==> src/rtl/fetch_pkg.sv <==
// Shared types and constants for the instruction fetch stage.
// The fetch FIFO stores each instruction together with the PC it was fetched from.
package fetch_pkg;

    localparam int INSTR_W = 32;
    localparam int PC_STEP = 4;

    typedef struct packed {
        logic [31:0] pc;
        logic [31:0] instr;
    } fetch_entry_t;

    // Redirect targets may carry junk in the byte-offset bits; fetch is word granular.
    function automatic logic [31:0] align_pc(input logic [31:0] pc);
        return {pc[31:2], 2'b00};
    endfunction

endpackage

==> src/rtl/ifetch_queue_sync_fifo.sv <==
// Small synchronous FIFO with a combinational head view and a single-cycle flush.
// Pointers wrap modulo DEPTH (power of two); count distinguishes full from empty.
module sync_fifo
    import fetch_pkg::*;
#(
    parameter int  DEPTH   = 4,
    parameter type entry_t = fetch_entry_t
) (
    input  logic                     CLK,
    input  logic                     RST,
    input  logic                     push,
    input  entry_t                   push_data,
    input  logic                     pop,
    input  logic                     flush,
    output entry_t                   head,
    output logic [$clog2(DEPTH):0]   count
);

    localparam int AW = $clog2(DEPTH);
    localparam int CW = AW + 1;
    localparam int EW = $bits(entry_t);

    logic [AW-1:0]             wr_ptr_reg;
    logic [AW-1:0]             rd_ptr_reg;
    logic [CW-1:0]             count_reg;
    logic [DEPTH-1:0][EW-1:0]  slots_flat;

    // One register per slot, written only when the write pointer selects it.
    generate
        for (genvar gi = 0; gi < DEPTH; gi++) begin : g_slot
            entry_t slot_reg;

            always_ff @(posedge CLK) begin
                if (push && (wr_ptr_reg == AW'(gi))) begin
                    slot_reg <= push_data;
                end
            end

            assign slots_flat[gi] = slot_reg;
        end
    endgenerate

    always_ff @(posedge CLK) begin
        if (RST || flush) begin
            wr_ptr_reg <= '0;
            rd_ptr_reg <= '0;
            count_reg  <= '0;
        end else begin
            if (push) begin
                wr_ptr_reg <= wr_ptr_reg + AW'(1);
            end
            if (pop) begin
                rd_ptr_reg <= rd_ptr_reg + AW'(1);
            end
            case ({push, pop})
                2'b10:   count_reg <= count_reg + CW'(1);
                2'b01:   count_reg <= count_reg - CW'(1);
                default: count_reg <= count_reg;
            endcase
        end
    end

    assign head  = entry_t'(slots_flat[rd_ptr_reg]);
    assign count = count_reg;

endmodule

==> src/rtl/ifetch_queue.sv <==
// Fetch stage: owns the fetch PC, issues credit-limited reads to a one-cycle
// instruction memory and queues {pc, instr} pairs for the decode stage.
module ifetch_queue
    import fetch_pkg::*;
#(
    parameter int          DEPTH    = 4,
    parameter logic [31:0] RESET_PC = 32'h0000_0000
) (
    input  logic                CLK,
    input  logic                RST,
    output logic                imem_en,
    output logic [29:0]         imem_addr,
    input  logic [INSTR_W-1:0]  imem_rd,
    input  logic                redirect,
    input  logic [31:0]         redirect_pc,
    output logic                out_valid,
    input  logic                out_ready,
    output logic [INSTR_W-1:0]  out_instr,
    output logic [31:0]         out_pc
);

    localparam int CW = $clog2(DEPTH) + 1;

    logic [31:0]   fpc_reg;
    logic [31:0]   inflight_pc_reg;
    logic          inflight_reg;

    logic [CW-1:0] count;
    logic [CW:0]   occupancy;
    logic          pop;
    logic          push;
    logic          issue;
    fetch_entry_t  push_entry;
    fetch_entry_t  head;

    assign out_valid = (count != '0) && !redirect && !RST;
    assign pop       = out_valid && out_ready;

    // Entries already buffered plus the one response still on its way, net of
    // this cycle's pop, must leave room for the request we are about to issue.
    assign occupancy = {1'b0, count}
                     + {{CW{1'b0}}, inflight_reg}
                     - {{CW{1'b0}}, pop};
    assign issue     = !RST && !redirect && (occupancy < (CW + 1)'(DEPTH));

    assign imem_en   = issue;
    assign imem_addr = fpc_reg[31:2];

    // A response that returns during a redirect belongs to the wrong path.
    assign push             = inflight_reg && !redirect;
    assign push_entry.pc    = inflight_pc_reg;
    assign push_entry.instr = imem_rd;

    always_ff @(posedge CLK) begin
        if (RST) begin
            fpc_reg         <= RESET_PC;
            inflight_reg    <= 1'b0;
            inflight_pc_reg <= RESET_PC;
        end else if (redirect) begin
            fpc_reg      <= align_pc(redirect_pc);
            inflight_reg <= 1'b0;
        end else if (issue) begin
            fpc_reg         <= fpc_reg + 32'(PC_STEP);
            inflight_reg    <= 1'b1;
            inflight_pc_reg <= fpc_reg;
        end else begin
            inflight_reg <= 1'b0;
        end
    end

    sync_fifo #(
        .DEPTH   (DEPTH),
        .entry_t (fetch_entry_t)
    ) u_fifo (
        .CLK       (CLK),
        .RST       (RST),
        .push      (push),
        .push_data (push_entry),
        .pop       (pop),
        .flush     (redirect),
        .head      (head),
        .count     (count)
    );

    assign out_instr = head.instr;
    assign out_pc    = head.pc;

endmodule

==> config.mk <==
export PLATFORM = ihp-sg13g2
export DESIGN_NAME = ifetch_queue
export DESIGN_NICKNAME = d
export VERILOG_FILES = /design/src/rtl/fetch_pkg.sv /design/src/rtl/ifetch_queue_sync_fifo.sv /design/src/rtl/ifetch_queue.sv
export SDC_FILE = /design/constraint.sdc
export NUM_CORES = 1
export LEC_CHECK = 0
export ABC_AREA = 0
export BUFFER_PORTS_ARGS = -buffer_cell sg13g2_buf_2
export CORE_UTILIZATION = 63
export DETAILED_ROUTE_END_ITERATION = 10
export GPL_ROUTABILITY_DRIVEN = 0
export GPL_TIMING_DRIVEN = 1
export PLACE_DENSITY = 0.88
export SYNTH_ARGS = -nofsm -noshare
export SYNTH_HDL_FRONTEND = slang
export SYNTH_SLANG_ARGS = --single-unit
==> constraint.sdc <==
create_clock -name CLK -period 3 [get_ports CLK]
set_input_delay 0.15 -clock CLK [delete_from_list [all_inputs] [get_ports CLK]]
set_output_delay 0.15 -clock CLK [all_outputs]
set_load 0.01 [all_outputs]
==> results of run 1 <==
## per-layer routing
| metal | GRT usage (%) | share of wire (%) |
|---|---|---|
| Metal4 | 0.114 | 2.4 |
| Metal2 | 27.6 | 54 |
| Metal3 | 16.6 | 43 |
| Metal5 | 0 | 0.14 |
## final cells by class
cell class              count  area (um^2)  share of cell area [%]
flip-flops and latches    316        15500                    48.4
multi-input cells         630         9940                    31.1
tie cells                 318         2310                    7.21
repair buffers            250         2130                    6.65
clock buffers              49         2030                    6.33
inverters                  19          103                   0.323
clock inverters             1         10.9                  0.0340
## critical path, delay by kind of cell
| kind | cells | cell delay [ns] |
|---|---|---|
| buffers and inverters | 5 | 0.94 |
| and+or+nand+nor | 2 | 0.50 |
| AOI/OAI and AO/OA | 1 | 0.42 |
## placed cells by master, fill, tap and decap left out, drive strengths merged, types with 7 or more instances in the layout
cell type	netlist	layout
nand2	76	76
buf	89	298
nor3	10	10
nor4	10	10
nor2b	7	7
a21oi	67	67
inv	19	20
o21ai	21	21
nand4	16	16
dfrbpq	316	316
nand3	12	12
nor2	16	16
and2	14	14
a22oi	16	16
mux4	62	62
xor2	8	8
tiehi	1	316
mux2	251	251
## stage by stage
| step | std cells | total power [mW] | setup WS, ns | hold WS (ns) | area [um^2] |
|---|---|---|---|---|---|
| finish | 1583 | 9.88 | 0.835 | 0.0470 | 32000 |
| global route | 1583 | 10.1 | 0.647 | 0.0154 | 32000 |
| CTS | 1583 | 9.89 | 0.858 | 0.0210 | 32000 |
| detailed placement | 1532 | 6.60 | 0.970 | 0.309 | 29900 |
| global placement | 1532 | 6.58 | 1.09 | 0.308 | 29900 |
| floorplan | 1373 | 6.38 | 1.63 | 0.260 | 28600 |
## power groups by stage
stage	registers (mW)	clock network (mW)	logic (mW)
floorplan	6.05	0	0.338
global placement	6.07	0	0.509
detailed placement	6.08	0	0.520
CTS	6.03	3.33	0.529
global route	6.05	3.47	0.585
finish	6.03	3.32	0.534
## worst max path at each step
stage	from	to	slack, ns	cells past startpoint
after floorplan	fpc_reg[9]	fpc_reg[22]	1.63	7
after global placement	redirect	inflight_pc_reg[4]	1.09	9
after detailed placement	redirect	inflight_pc_reg[6]	0.97	9
after CTS	RST	imem_en	0.86	8
after global routing	RST	imem_en	0.65	8
final	RST	imem_en	0.83	8
## cell families after synthesis
group / Yosys count
buffers and inverters: 109
flip-flops: 316
other: 2
AO/OA/AOI/OAI: 115
multiplexers: 313
AND/OR/NAND/NOR: 188
XOR/XNOR: 14
==> metrics, run 1 <==
wire length per cell=29.7 um; drt drc=0; Synth area leader=dfrbpq_1; Flop pwr share=61.1%; post-synthesis mux area share=26.3%; ANT nets after route=0; initial antenna violation count=0; Hold Buf Count CTS=1; CTS tree=done; outcome=completed; Critical Path RT=2.85 ns; setup slack, reg-to-reg=1.00 ns; vias in the first global route=about 10000; first-pass GRT wire length=73500 um; Final Max Tran Viols=0; die area=57300 um^2; worst slew margin relative to its limit=76.9%; post-synthesis compound-gate area fraction=4.26%; Internal=8.38 mW; CTS root buf=buf_8; largest net degree at the start of global routing=9; Metal4 routed WL=1110 um; FF-to-FF Start=u_fifo.count[0]; max FFs per register=248; Mapped Avg Cell Area=about 25 um^2; CP cell instances=dlygate4sd3_1 > buf_2 > or2_1 > a221oi_1 > nand2_1 > inv_1 > buf_1 > buf_2; wire length on Metal3=20300 um; delay of the slowest cell on the worst path=0.42 ns; Top FF cell, synth=dfrbpq_1; clock sinks=316; Clock transition at path regs=roughly 0.02 ns; Hold Path Stages=3; FMAX=462 MHz; crit path time final=2.17 ns; Die Span Y=around 240 um; FF-to-FF End=inflight_pc_reg[6]; register area share after synthesis=58.8%; DRT iter0 DRCs=541; Final period util=72.2%; H-tree depth=3; overall routed net length=approximately 47000 um; Crit Path Category=in -> out; largest family of logic cells by synthesized area=multiplexers; Setup Buffers After CTS=0; Worst setup SP type=input pin; worst IR drop on VDD=3520 uV; Reg2Reg Depth=8; Leak=approximately 800 nW; GRT Util Overall=between 10% and 20%; sw power=1.50 mW; Avg Vias per Cell=6.00; clock power share=33.5%; switching portion of total power=15.2%; die width=~240 um; CP Data Arrival Time=2.02 ns; Logic pwr share=5.4%; vias=9493; clock skew=0.00718 ns; Metal2 WL=25500 um; Hold Path Origin=redirect_pc[2]; area of the mapped netlist=26300 um^2; Port-buffer cells=around 160; Antenna diodes=0; number of cells produced by synthesis=1057; critical path fanouts, max=8; slew of the pin with the lowest slew margin=0.579 ns; First-pass DRT Iterations=5; starting density of the core=64.4%; most frequent cells after synthesis=dfrbpq_1 (316), mux2_1 (251), nand2_1 (76), a21oi_1 (67); xor/xnor cell area share of the yosys netlist=0.772%; max_cap viols=0; fillers=between 1000 and 1500; Rows=53; Yosys reg bits=316; Clock Latency Late Sink=about 0.3 ns; Core ar.=approximately 41000 um^2; final setup vio count=0; Fin. Hold Viols=0; Nets=around 1700; total negative setup slack=0 ns; Most common cell on crit path=buf_2; share of cells above drive strength 1=around 14%; # IOs=about 160; max-fanout violation count=0; most instantiated library cell after synthesis=dfrbpq_1; Finished Core Util=78.3%; GRT overflow=0; simple-gate area share of the yosys netlist=under 10%; TAP cells=0; RSZ-0062 raised after global routing=false; pwr dens=just over 300 nW/um^2; Cell variety after synth=35; TritonCTS Buffers=about 50; share of the synthesized area in the top cell type=around 59%; Hold Path Sink=fpc_reg[2]; post-cts gate resize count=0; Crit. End Element=primary output; HP Class=in -> reg; Layout area overhead=21.5%; slowest CP cell=a221oi_1; Max clock buf depth=3; Synth area leaders=dfrbpq_1 (59%), mux2_1 (17%), mux4_1 (9.0%); Ys Warns=1; DP Wirelength=between 30000 and 40000 um
Power figures use the tool's default switching activity.
==> run 2, diff against run 1 <==
CORE_UTILIZATION = 58   (was 63)
PLACE_DENSITY = 0.82   (was 0.88)
clock period = 2.1 ns   (was 3 ns; I/O delays follow)
==> run 2 against run 1 <==
  * Design area up 2.1%
  * Sequential cell count unchanged
  * Die area up 7.3%
  * Critical path type is now reg -> out
  * Largest power group unchanged
==> metrics, run 2 (synthesized netlist as in run 1, its figures left out) <==
max-fanout violation count=0; CTS tree=done; vias in the first global route=10165; Worst setup SP type=flip-flop; DRT iter0 DRCs=between 400 and 500; delay of the slowest cell on the worst path=0.25 ns; worst slew margin relative to its limit=between 80% and 90%; largest net degree at the start of global routing=9; Flop pwr share=between 60% and 70%; Final period util=~87%; Fin. Hold Viols=0; ANT nets after route=0; Max clock buf depth=3; drt drc=0; Area after DPL=30100 um^2; pwr dens=434 nW/um^2; critical path buffer and inverter count=3; CTS root buf=buf_8; GRT overflow=0; DP Wirelength=35500 um; most frequent cells in the layout=dfrbpq_1 (316), tiehi (316), mux2_1 (251), buf_2 (171), buf_1 (86); Post-Layout Inst Area=around 33000 um^2; # IOs=roughly 160; Nets=about 1700; outcome=completed; clock skew=0.00780 ns; First-pass DRT Iterations=4; Logic pwr share=5.7%; H-tree depth=3; slowest CP cell=a21o_1; initial antenna violation count=0; Antenna diodes=0; GRT Util Overall=10.0%; slew of the pin with the lowest slew margin=0.489 ns; TritonCTS Buffers=49; final setup vio count=0; HP Class=in -> reg; overall routed net length=between 40000 and 50000 um; Worst path top cell family by delay=buffers and inverters; Die Span Y=248 um; Internal=12.0 mW; FMAX=550 MHz; Crit Path Category=reg -> out; total negative setup slack=0 ns; Leak=1000 nW; Port-buffer cells=159; share of cells above drive strength 1=between 10 and 15%; Rows=56; CP cell instances=nor2_1 > a21o_1 > nand2_1 > inv_1 > buf_1 > buf_2; die area=61500 um^2; first-pass GRT wire length=~73000 um; vias=between 9000 and 10000; starting density of the core=58.5%; max_cap viols=0; max FFs per register=roughly 250; switching portion of total power=15.3%; crit path time final=1.82 ns; Clock Latency Late Sink=around 0.31 ns; clock power share=33.6%; critical path fanouts, max=8; Layout area overhead=24.0%; Critical Path RT=2.00 ns; Avg Vias per Cell=about 5.8; wire length per cell=between 20 and 30 um; Core ar.=roughly 45000 um^2; Final Max Tran Viols=0; RSZ-0062 raised after global routing=false; Crit. End Element=primary output; TAP cells=0; sw power=2.18 mW; CP Data Arrival Time=1.71 ns; worst IR drop on VDD=4670 uV; die width=248 um; Clock transition at path regs=~0.02 ns; clock sinks=approximately 320
[run 2: cell types whose count changed in the layout (fill, tap and decap cells not counted)]
| cell | change |
|---|---|
| dlygate4sd3_1 | +32 |
| buf_2 | +4 |
| buf_4 | +1 |
| buf_1 | +4 |
| buf_8 | +3 |
[run 2: worst register-to-register path, delay by kind of cell, from the launching register on]
family / cells / stage delay [ns]
DFF: 1 / 0.25
and+or+nand+nor: 4 / 1.26
AOI/OAI and AO/OA: 1 / 0.13
[run 2: layout make-up]
class / instances / area, um^2
Multi-Input combinational cell: 630 / 9940
Fill cell: 1829 / 12300
Clock inverter: 1 / 10.9
Tie cell: 318 / 2310
Clock buffer: 49 / 2030
Timing Repair Buffer: 294 / 2800
Sequential cell: 316 / 15500
Inverter: 19 / 103
[run 2: power groups by stage]
stage / clock (mW) / combinational [mW] / sequential, mW
2_1_floorplan: 0 / 0.483 / 8.64
3_3_place_gp: 0 / 0.738 / 8.67
3_5_place_dp: 0 / 0.751 / 8.68
4_1_cts: 4.80 / 0.794 / 8.62
5_1_grt: 5.01 / 0.876 / 8.64
6_report: 4.76 / 0.804 / 8.62
[run 2: what timing repair did]
item                                   4_1_cts  5_1_grt
setup buffers                                0        0
resized for setup                            0        0
endpoints found under the hold margin       64        5
hold buffers                                30        3
[run 2: through the flow]
stage	hold WS (ns)	total power [mW]	setup slack (ns)	instances	util (%)
2_1_floorplan	0.215	9.12	0.731	1373	-
4_1_cts	0.000268	14.2	0.277	1624	72.5
6_report	0.0221	14.2	0.283	1627	72.6
3_3_place_gp	0.289	9.41	0.401	1544	66.8
5_1_grt	0.000139	14.5	0.0952	1627	72.6
3_5_place_dp	0.291	9.44	0.364	1544	66.8
[run 2: worst paths after layout]
kind                                               startpoint                             to  slack, ns  cells after the start
worst min register to register  u_fifo.g_slot[0].slot_reg[41]  u_fifo.g_slot[0].slot_reg[41]       0.31                      1
worst max-delay path                          u_fifo.count[1]                        imem_en       0.28                      6
worst max register to register                     fpc_reg[4]                    fpc_reg[22]       0.33                      5
worst min-delay path                              imem_rd[19]  u_fifo.g_slot[1].slot_reg[19]       0.02                      2
[run 2: metal layers]
metal	vias up	wire length, um	global-route usage [%]
Metal5	-	25	0
Metal1	4989	-	-
Metal3	148	21300	16.2
Metal2	4334	25100	24.7
Metal4	4	907	0.0707
==> run 3, diff against run 2 <==
BUFFER_PORTS_ARGS = default   (was -buffer_cell sg13g2_buf_2)
CORE_MARGIN = 17   (was default)
CORE_UTILIZATION = 63   (was 58)
CTS_BUF_LIST = sg13g2_buf_8   (was default)
DONT_BUFFER_PORTS = 1   (was default)
PLACE_DENSITY = 0.83   (was 0.82)
==> run 3 against run 2 <==
  * The flow now finishes with violations (negative hold slack)
  * Sequential power barely moved
  * Clock skew grew 0.0037 ns
  * Critical path depth rose by 1
  * First-iteration DRC count is 8.4% higher
  * Power is 12% lower
  * Sequential share of layout area increased by 3.0 points
  * Global-route usage is 0.26 points higher
  * Largest power group unchanged
  * Non-clock buffer count is 138 lower
  * Largest cell class unchanged
==> metrics, run 3 (synthesized netlist as in run 1, its figures left out) <==
outcome=finished, violations left; failing checks=negative hold slack; Clock Latency Late Sink=0.28 ns; TAP cells=0; Avg Vias per Cell=5.99; Multi-input gate area=~9900 um^2; worst IR drop on VDD=roughly 11000 uV; Post-Layout Inst Area=about 30000 um^2; clock skew=0.0115 ns; Nets=roughly 1600; Cells after DPL=1369; Metal2 WL=23900 um; vias in the first global route=9679; Final Max Tran Viols=0; worst slew margin relative to its limit=77.1%; Rows=53; slew of the pin with the lowest slew margin=roughly 0.57 ns; total negative setup slack=0 ns; Final Non-Filler Cells=roughly 1500; Worst setup SP type=flip-flop; Hold Path Origin=redirect; clock sinks=approximately 320; initial antenna violation count=0; DP Wirelength=approximately 32000 um; Core ar.=a little over 40000 um^2; TritonCTS Buffers=between 40 and 50; RSZ-0062 raised after global routing=false; wire length per cell=30.2 um; critical path fanouts, max=6; Hold Path Stages=3; ANT nets after route=0; DRT iter0 DRCs=489; die area=~57000 um^2; H-tree depth=3; first-pass GRT wire length=69700 um; share of cells above drive strength 1=under 10%; GRT Util Overall=10.3%; Layout area overhead=16.7%; GRT overflow=0; crit path time final=1.93 ns; Critical path origin=fpc_reg[4]; Crit Path Category=reg -> reg; fillers=1522; post-cts gate resize count=0; CP Data Arrival Time=2.10 ns; Max clock buf depth=3; Final period util=91.7%; Clock transition at path regs=0.04 ns; max-fanout violation count=0; most frequent cells in the layout=dfrbpq_1 (316), tiehi (316), mux2_1 (251), nand2_1 (76), buf_1 (76); overall routed net length=roughly 45000 um; largest net degree at the start of global routing=54; Leak=843 nW; Port-buffer cells=0; HP Class=in -> reg; pwr dens=404 nW/um^2; max_cap viols=0; First-pass DRT Iterations=4; Area after DPL=28500 um^2; Reg2Reg Depth=7; FF-to-FF Start=fpc_reg[4]; Die Span Y=238 um; drt drc=0; # IOs=164; final setup vio count=0; Storage cell area=15500 um^2; die width=between 200 and 250 um; wire length on Metal3=20100 um; FMAX=roughly 520 MHz; Metal4 routed WL=987 um; CTS root buf=buf_8; Antenna diodes=0; worst hold margin=-0.0119 ns; CTS tree=done; Crit. End Element=flip-flop; starting density of the core=between 60 and 70%; max FFs per register=between 200 and 250; Critical Path RT=between 2 and 2.5 ns; Fin. Hold Viols=1; vias=8924
run 3: cell types whose count changed in the layout (fill, tap and decap cells not counted), sizes merged:
cell,before,now
buf,310,143
dlygate4sd3,33,62
run 3: worst max-delay path: stages, from the launching register on:
cell	delay, ns
dfrbpq_1	0.28
nand4_1	0.39
nor4_2	0.19
buf_1	0.17
nand4_1	0.16
mux2_1	0.17
a21oi_1	0.08
dlygate4sd3_1	0.38
run 3: report_power, final:
part	internal, mW	switching, mW
registers	8.48	0.134
logic	0.345	0.304
clock network	1.73	1.43
run 3: cell type report:
type                            instances  share of cell area (%)
Sequential cell                       316                    50.4
Inverter                               19                   0.336
Timing Repair Buffer                  156                    5.68
Clock buffer                           49                    3.76
Clock inverter                          1                  0.0354
Tie cell                              318                    7.51
Multi-Input combinational cell        630                    32.3
run 3: routing by layer:
| layer | vias to the layer above | part of all wire, % | global-route usage [%] |
|---|---|---|---|
| Metal1 | 4729 | - | - |
| Metal2 | 4033 | 53 | 25.6 |
| Metal3 | 162 | 45 | 16.3 |
| Metal4 | 0 | 2.2 | 0.276 |
| Metal5 | - | 0 | 0 |
run 3: repair_timing:
action | 4_1_cts | 5_1_grt
hold buffers | 62 | 0
setup buffers | 0 | 0
endpoints found under the hold margin | 188 | 0
run 3: through the flow:
stage | util, % | power, mW | setup WS, ns
after CTS | 75.1 | 12.4 | 0.164
final | 75.2 | 12.4 | 0.174
after floorplan | - | 9.12 | 0.731
after global routing | 75.2 | 12.7 | 0.0785
after detailed placement | 69.7 | 9.23 | 0.424
after global placement | 69.7 | 9.21 | 0.474
run 3: worst paths after layout:
path | to | slack (ns)
worst min-delay path | fpc_reg[27] | -0.01
worst min register to register | u_fifo.g_slot[0].slot_reg[20] | 0.32
worst max-delay path | fpc_reg[15] | 0.17
worst max register to register | fpc_reg[15] | 0.17
